<file path="src/rtl/alu_pkg.sv">
// Shared opcode encodings, FSM state encoding and a compare-op helper
// used by the arbiter and its ALU.
package alu_pkg;

  localparam logic [3:0] OP_ADD = 4'b0000;
  localparam logic [3:0] OP_SUB = 4'b0001;
  localparam logic [3:0] OP_SHL = 4'b0010;
  localparam logic [3:0] OP_SHR = 4'b0100;
  localparam logic [3:0] OP_MUL = 4'b1000;
  localparam logic [3:0] OP_AND = 4'b0011;
  localparam logic [3:0] OP_OR  = 4'b0110;
  localparam logic [3:0] OP_EQ  = 4'b1100;
  localparam logic [3:0] OP_GT  = 4'b1001;
  localparam logic [3:0] OP_LT  = 4'b0101;

  localparam logic [1:0] ST_IDLE = 2'd0;
  localparam logic [1:0] ST_MULW = 2'd1;
  localparam logic [1:0] ST_EXEC = 2'd2;
  localparam logic [1:0] ST_RESP = 2'd3;

  function automatic logic is_cmp(input logic [3:0] op);
    return (op == OP_EQ) || (op == OP_GT) || (op == OP_LT);
  endfunction

endpackage

</file>
<file path="src/rtl/alu.sv">
// Combinational 32-bit ALU. Outputs are unmasked: the caller decides
// whether the result or the compare flag is meaningful for an opcode.
module alu
  import alu_pkg::*;
(
  input  logic [31:0] a,
  input  logic [31:0] b,
  input  logic [3:0]  op,
  output logic [31:0] result,
  output logic        branch
);

  logic big_shift;
  assign big_shift = |b[31:5];

  always_comb begin
    // NOTE: every output gets a default before the case so no latch is inferred.
    result = a + b;
    branch = (a == b);
    case (op)
      OP_SUB:  result = a - b;
      OP_SHL:  result = big_shift ? 32'd0 : (a << b[4:0]);
      OP_SHR:  result = big_shift ? 32'd0 : (a >> b[4:0]);
      OP_MUL:  result = a * b;
      OP_AND:  result = a & b;
      OP_OR:   result = a | b;
      default: result = a + b;
    endcase
    case (op)
      OP_GT:   branch = (a > b);
      OP_LT:   branch = (a < b);
      default: branch = (a == b);
    endcase
  end

endmodule

</file>
<file path="src/rtl/alu_arbiter.sv">
// Two-requester front end sharing one ALU, one operation in flight,
// round-robin tie-break and a shared result bus.
module alu_arbiter
  import alu_pkg::*;
#(
  parameter int MUL_EXTRA = 1
) (
  input  logic        clk,
  input  logic        rst,
  input  logic        req0_valid,
  input  logic        req1_valid,
  output logic        req0_ready,
  output logic        req1_ready,
  input  logic [31:0] req0_a,
  input  logic [31:0] req0_b,
  input  logic [31:0] req1_a,
  input  logic [31:0] req1_b,
  input  logic [3:0]  req0_op,
  input  logic [3:0]  req1_op,
  output logic        resp0_valid,
  output logic        resp1_valid,
  input  logic        resp0_ready,
  input  logic        resp1_ready,
  output logic [31:0] resp_result,
  output logic        resp_branch
);

  localparam logic [1:0] MUL_LOAD = (MUL_EXTRA > 0) ? 2'(MUL_EXTRA - 1) : 2'd0;

  logic [1:0]  state;
  logic        prio;
  logic [1:0]  cnt;
  logic [31:0] a_q;
  logic [31:0] b_q;
  logic [3:0]  op_q;
  logic        id_q;

  logic        idle;
  logic        gnt_id;
  logic        accept;
  logic [3:0]  acc_op;
  logic [31:0] alu_result;
  logic        alu_branch;
  logic        resp_take;

  // prio=1 lets requester 1 win a tie; a lone valid always wins.
  assign idle       = (state == ST_IDLE) && !rst;
  assign gnt_id     = req1_valid && (!req0_valid || prio);
  assign req0_ready = idle && req0_valid && !gnt_id;
  assign req1_ready = idle && gnt_id;
  assign accept     = req0_ready || req1_ready;
  assign acc_op     = gnt_id ? req1_op : req0_op;

  assign resp0_valid = (state == ST_RESP) && !id_q;
  assign resp1_valid = (state == ST_RESP) && id_q;
  assign resp_take   = id_q ? resp1_ready : resp0_ready;

  alu u_alu (
    .a      (a_q),
    .b      (b_q),
    .op     (op_q),
    .result (alu_result),
    .branch (alu_branch)
  );

  // NOTE: sequential state uses non-blocking assignments so every register
  // samples pre-edge values regardless of statement order.
  always_ff @(posedge clk) begin
    if (rst) begin
      state       <= ST_IDLE;
      prio        <= 1'b0;
      cnt         <= 2'd0;
      resp_result <= 32'd0;
      resp_branch <= 1'b0;
    end else begin
      case (state)
        ST_IDLE: begin
          if (accept) begin
            prio <= ~gnt_id;
            if ((acc_op == OP_MUL) && (MUL_EXTRA > 0)) begin
              cnt   <= MUL_LOAD;
              state <= ST_MULW;
            end else begin
              state <= ST_EXEC;
            end
          end
        end
        ST_MULW: begin
          if (cnt == 2'd0) state <= ST_EXEC;
          else             cnt   <= cnt - 2'd1;
        end
        ST_EXEC: begin
          resp_result <= is_cmp(op_q) ? 32'd0 : alu_result;
          resp_branch <= is_cmp(op_q) && alu_branch;
          state       <= ST_RESP;
        end
        default: begin
          if (resp_take) state <= ST_IDLE;
        end
      endcase
    end
  end

  // NOTE: operand/id capture registers carry no reset; they are only read
  // after an accept has loaded them, so a reset would buy nothing.
  always_ff @(posedge clk) begin
    if (accept) begin
      a_q  <= gnt_id ? req1_a : req0_a;
      b_q  <= gnt_id ? req1_b : req0_b;
      op_q <= acc_op;
      id_q <= gnt_id;
    end
  end

endmodule
</file>
<file path="config.mk">
export PLATFORM = ihp-sg13g2
export DESIGN_NAME = alu_arbiter
export DESIGN_NICKNAME = d
export VERILOG_FILES = /design/src/rtl/alu_pkg.sv /design/src/rtl/alu.sv /design/src/rtl/alu_arbiter.sv
export SDC_FILE = /design/constraint.sdc
export NUM_CORES = 2
export LEC_CHECK = 0
export BUFFER_PORTS_ARGS = -buffer_cell sg13g2_buf_2
export CAP_MARGIN = 20
export CORE_MARGIN = 22
export CORE_UTILIZATION = 35
export CTS_BUF_LIST = sg13g2_buf_8
export CTS_CLUSTER_SIZE = 6
export DETAILED_ROUTE_END_ITERATION = 7
export GPL_TIMING_DRIVEN = 1
export MAX_ROUTING_LAYER = Metal4
export PLACE_DENSITY_LB_ADDON = 0.25
export RECOVER_POWER = 25
export SLEW_MARGIN = 10
export SYNTH_ARGS = -nofsm -noshare
export SYNTH_HDL_FRONTEND = slang
export SYNTH_HIERARCHICAL = 1
export SYNTH_SLANG_ARGS = --single-unit
</file>
<file path="constraint.sdc">
create_clock -name clk -period 5.4 [get_ports clk]
set_input_delay 0.81 -clock clk [delete_from_list [all_inputs] [get_ports clk]]
set_output_delay 0.81 -clock clk [all_outputs]
set_load 0.1 [all_outputs]
</file>
After elaboration in Yosys (flattened, before gate mapping)
Index checks and enable logic that the tools add are counted.
Widths: inputs -> output; s select.
{ "word_totals": {"inputBits": 142, "elab_cells": 80, "reg_bits": 107, "output_inout_bits": 37} }
{ "classes": {"n_addsub": 3, "magnitude_cmp": 2, "muxes": 18, "bitwise": 3, "reduce_logical": 24, "n_eq_ne": 18, "shift": 2, "mul": 1} }
{ "op_table": {"columns": ["cell", "n"], "rows": [
  ["$pmux 32 s6", 1],
  ["$mux 32", 5],
  ["$add 32x32->32", 1],
  ["$and 32x32->32", 1],
  ["$eq 32x32->1", 1],
  ["$gt 32x32->1", 1],
  ["$lt 32x32->1", 1],
  ["$mul 32x32->32", 1],
  ["$or 32x32->32", 1],
  ["$shl 32x5->32", 1],
  ["$shr 32x5->32", 1],
  ["$sub 32x32->32", 1],
  ["$reduce_or 27->1", 1],
  ["$eq 4x4->1 const B", 4],
  ["$mux 2", 7],
  ["$eq 4x3->1 const B", 3],
  ["$eq 4x2->1 const B", 2],
  ["$logic_and 1x1->1", 8],
  ["$ne 2x2->1 const B", 3],
  ["$pmux 2 s3", 1],
  ["$eq 2x2->1 const B", 2],
  ["$eq 4x1->1 const B", 1],
  ["$logic_not 1->1", 4],
  ["$logic_not 2->1", 2],
  ["other kinds (14)", 17]
]} }

Longest topological paths before layout
{ "logic_depth": {"depth_word": 8, "ltp_mapped": 39, "mapped_depth_nobuf": 28} }

By module
Netlist, hierarchy kept.
{ "modules_own_cells": {"columns": ["module", "n_inst", "area_per_inst_um2", "seq_area_each_um2", "cells_each"], "rows": [
  ["alu", 1, 48604.1, 0.0, 4752],
  ["alu_arbiter", 1, 8879.7, 5241.8, 435]
]} }

Worst setup path before layout
OpenSTA, ideal clock, no wires.
{ "synth_path": {"path_kind": "register to register", "start": "register b_q[2]", "end": "register resp_result[31]", "setup_slack_ps": 999, "synth_period_minus_slack_ps": 4401, "arrival_ps": 4285, "stages_incl_launch_ff": 36, "setup_time_ps": 117, "required_ps": 5283, "path_buffers": 7, "cell_sequence": "dfrbpq_1 buf_16 buf_8 nand2_1 a21o_1 a221oi_1 buf_1 xnor2_1 xnor2_1 nand2_1 a21o_1 a21o_1 buf_1 a221oi_1 a221oi_1 o21ai_1 a21oi_2 o21ai_1 a221oi_1 buf_2 a22oi_1 buf_4 a221oi_1 o21ai_1 a21o_2 and3_1 buf_4 o21ai_1 a221oi_1 nor4_2 o21ai_1 a21oi_2 o21ai_1 mux2_1 o21ai_1 a21o_1"} }
{ "synth_between": {"elab_chain_len": 4, "elab_cells_between_ends": 9, "cone_classes": "add/sub (2); mul (1); shift (2); mux (4)"} }
{ "synth_rtl": {"columns": ["item", "line", "rtl"], "rows": [
  ["from (decl)", "alu_arbiter.sv:34", "logic [31:0] b_q;"],
  ["from (signal assigned)", "alu_arbiter.sv:109", "b_q <= gnt_id ? req1_b : req0_b;"],
  ["branches (longest 2 deep; another with $mul 32x32->32)", null, null],
  ["$pmux 32 s6 (*)", "alu.sv:20", "case (op)"],
  ["net alu_result[31]", "alu_arbiter.sv:42", "logic [31:0] alu_result;"],
  ["$mux 32 (*)", "alu_arbiter.sv:93", "resp_result <= is_cmp(op_q) ? 32'd0 : alu_result;"],
  ["to (signal assigned)", "alu_arbiter.sv:93", null],
  ["to (decl)", "alu_arbiter.sv:24", "output logic [31:0] resp_result,"]
]} }
Mark *: on every way through the listed nets, which the timed path passes.
A chain may end at the register's enable or synchronous reset.

Worst setup path in the final report
{ "layout_path": {"start": "register b_q[5]", "end": "register resp_result[29]"} }
{ "layout_between": {"elab_chain_len": 4, "elab_cells_between_ends": 8, "cone_classes": "add/sub (2); mul (1); mux (4); reduce/logical (1)"} }
{ "layout_rtl": {"columns": ["item", "line"], "rows": [
  ["branches (longest 2 deep; another with $mul 32x32->32)", null],
  ["$pmux 32 s6 (*)", "alu.sv:20"],
  ["net alu_result[29]", "alu_arbiter.sv:42"],
  ["$mux 32 (*)", "alu_arbiter.sv:93"]
]} }
Marked as above.

==> impl_metrics.toml <==
[timing]
finalSetupViolCount = 0
tightest_slew_ps = 683.8
slew_headroom_pct = 72.73
hold_violations = 0
fmax_mhz = 199.9
finalClockSkew_ps = 33.63
drv_fanout = 1
finalCritPeriodShare_pct = 92.62
drv_slew = 0
post-route-min-period_ps = 5001
timing.hold.ws_ps = 302.9

[setup_path]
cpMostUsedCell = "o21ai_1"
crit_path_end_kind = "flip-flop"
crit_path_start_kind = "flip-flop"
cp_data_arrival_time_ps = 5150
slowest_stage = "nor4_2"
crit_required_ps = 5550
cpPeakStageDelay_ps = 280
critPathMaxFanout = 8
criticalPathCategory = "flip-flop to flip-flop"

[logic_synthesis]
synth_cell_type_count = 39
syn-cell-area_um2 = 57490
synth.avg_cell_area_um2 = 11.08
ys_seq_area_share_pct = 9.119
synth-seq-cells = 107
yosysWarningCount = 4
synthCells = 5187

[route]
ant_nets = 0
first_iter_violations = 2272
wl_mm = 166.4
drc = 0
wl_per_cell_um = 29.77
vias = 35536
dr_wl_metal4_mm = 10.20
first_pass_iters = 6
dr_wl_metal3_mm = 75.99
drt-vias-per-instance = 6.356
wl_metal2_mm = 80.26

[clocking]
cts_tree = "built"
cts_root_buf = "buf_8"
cts_sinks = 107
hold_buffers = 0
htree_levels = 4
path_clk_slew_ps = 40
cts_buffer_depth = 2
worstSkewPairLatency_ps = 300
numCtsBuffers = 17

[global_route]
overflow = 0
antenna_found_initial = 0
grt_pass1_vias = 33610
grt_max_degree = 17
grt_pass1_wl_mm = 241.3
grt_usage_pct = 14.26

[place]
globalplace.congestion = 0.7236
portBuffers = 178
placed_cells = 5467
dp_hpwl_mm = 141.8

[floorplanning]
num_rows = 107
start_util_pct = 35.09
tapcell.inserted = 0
die_x_um = 449.3
die_h_um = 449.3
io_pins = 179
coreArea_um2 = 163900
dieArea_um2 = 201900

[min_path]
hold_path_class = "flip-flop to flip-flop"

[finish]
final_nets = 5730
diodes = 0
final_cell_mix = "926 x nand2_1, 772 x xnor2_1, 493 x buf_1, 460 x o21ai_1, 450 x nor2_1"
syn_to_final_growth_pct = 5.220
final_common_cell = "nand2_1"
instances_no_fill = 5591
final_core_util_pct = 36.92
drive_gt1_share_pct = 5.670

[flow_run]
cap_violations = 0

[run_status]
outcome = "finished, violations left"
violations = "max-fanout violations"
cell usage after synthesis, drive strengths merged:
cell type  count  area (µm²)
mux4          10       381.0
and2         170        1542
or4            2       29.03
a22oi        143        1551
a21oi        300        2743
xnor2        772       11210
nor4          33       391.9
nor3          60       558.8
a221oi        93        1350
mux2         165        2994
nand3         59       535.2
nand2b       101       916.3
o21ai        460        4173
nand2        932        6771
nand3b        18       228.6
or2          137        1243
tiehi          1       7.258
buf          462        4313
and3          18       228.6
inv          133       723.9
nor2b         97       887.2
nand4         60       653.2
nor2         457        3324
xor2         236        3426
dfrbpq       107        5242
or3           16       203.2
and4           9       130.6
a21o         136        1731
final cells by class:
| type | instances | area (µm²) |
|---|---|---|
| timing repair buffer | 738 | 5973 |
| clock buffer | 17 | 401.0 |
| tie | 107 | 776.6 |
| multi-input combinational | 4484 | 47320 |
| sequential | 107 | 5269 |
| fill | 11195 | 103400 |
| inverter | 133 | 727.6 |
| clock inverter | 5 | 27.22 |
flip-flops by register name, summed over array words and instances (netlist names):
| name | cells |
|---|---|
| a_q | 32 |
| b_q | 32 |
| resp_result | 32 |
| op_q | 4 |
| cnt | 2 |
| state | 2 |
| id_q | 1 |
| prio | 1 |
| resp_branch | 1 |
through the flow:
stage	setup slack, ps	cell area, µm²	setup TNS, ps
global route	-167.4	60490	-684.2
detailed placement	178.2	59070	0
finish	398.6	60490	0
floorplan	998.7	58260	0
CTS	53.93	59490	0
global placement	270.4	59070	0
kinds of logic after synthesis:
kind of cell,Yosys count,share of synthesized area [%]
buffers and inverters,595,8.762
xor gates and xnor gates,1008,25.45
muxes,175,5.871
and+or+nand+nor,2169,30.69
other,1,0.01263
AOI/OAI and AO/OA,1132,20.09
DFF,107,9.119
worst paths after layout:
| check | startpoint | endpoint | slack (ps) | depth (start not counted) |
|---|---|---|---|---|
| worst min-delay path | resp_branch$_SDFFE_PP0P_ | resp_branch$_SDFFE_PP0P_ | 300 | 2 |
| worst min register to register | resp_branch$_SDFFE_PP0P_ | resp_branch$_SDFFE_PP0P_ | 300 | 2 |
| worst max register to register | b_q[5]$_DFFE_PP_ | resp_result[29]$_SDFFE_PP0P_ | 400 | 33 |
| worst max-delay path | b_q[5]$_DFFE_PP_ | resp_result[29]$_SDFFE_PP0P_ | 400 | 33 |
critical path, delay by kind of cell (launching register included):
kind                   cells  cell delay (ps)
flip-flops                 1              230
multiplexers               1              160
XOR/XNOR                   4              660
AND/OR/NAND/NOR            8             1250
AO/OA/AOI/OAI             15             1850
buffers and inverters      5              680
timing repair:
| action | in CTS | in global routing |
|---|---|---|
| resized for setup | 0 | 85 |
| setup endpoints to repair | 0 | 8 |
| setup buffers | 0 | 102 |
per-layer routing:
layer / GRT usage (%) / share of wire, % / vias to the layer above
Metal2: 24.32 / 48 / 16459
Metal4: 0.4738 / 6.1 / 0
Metal3: 17.24 / 46 / 1167
Metal5: - / 0 / -
Metal1: - / - / 17910
Power is left out: the tool's default activity adds up to more than one toggle a clock period on the data nets, which glitch-free logic cannot reach.
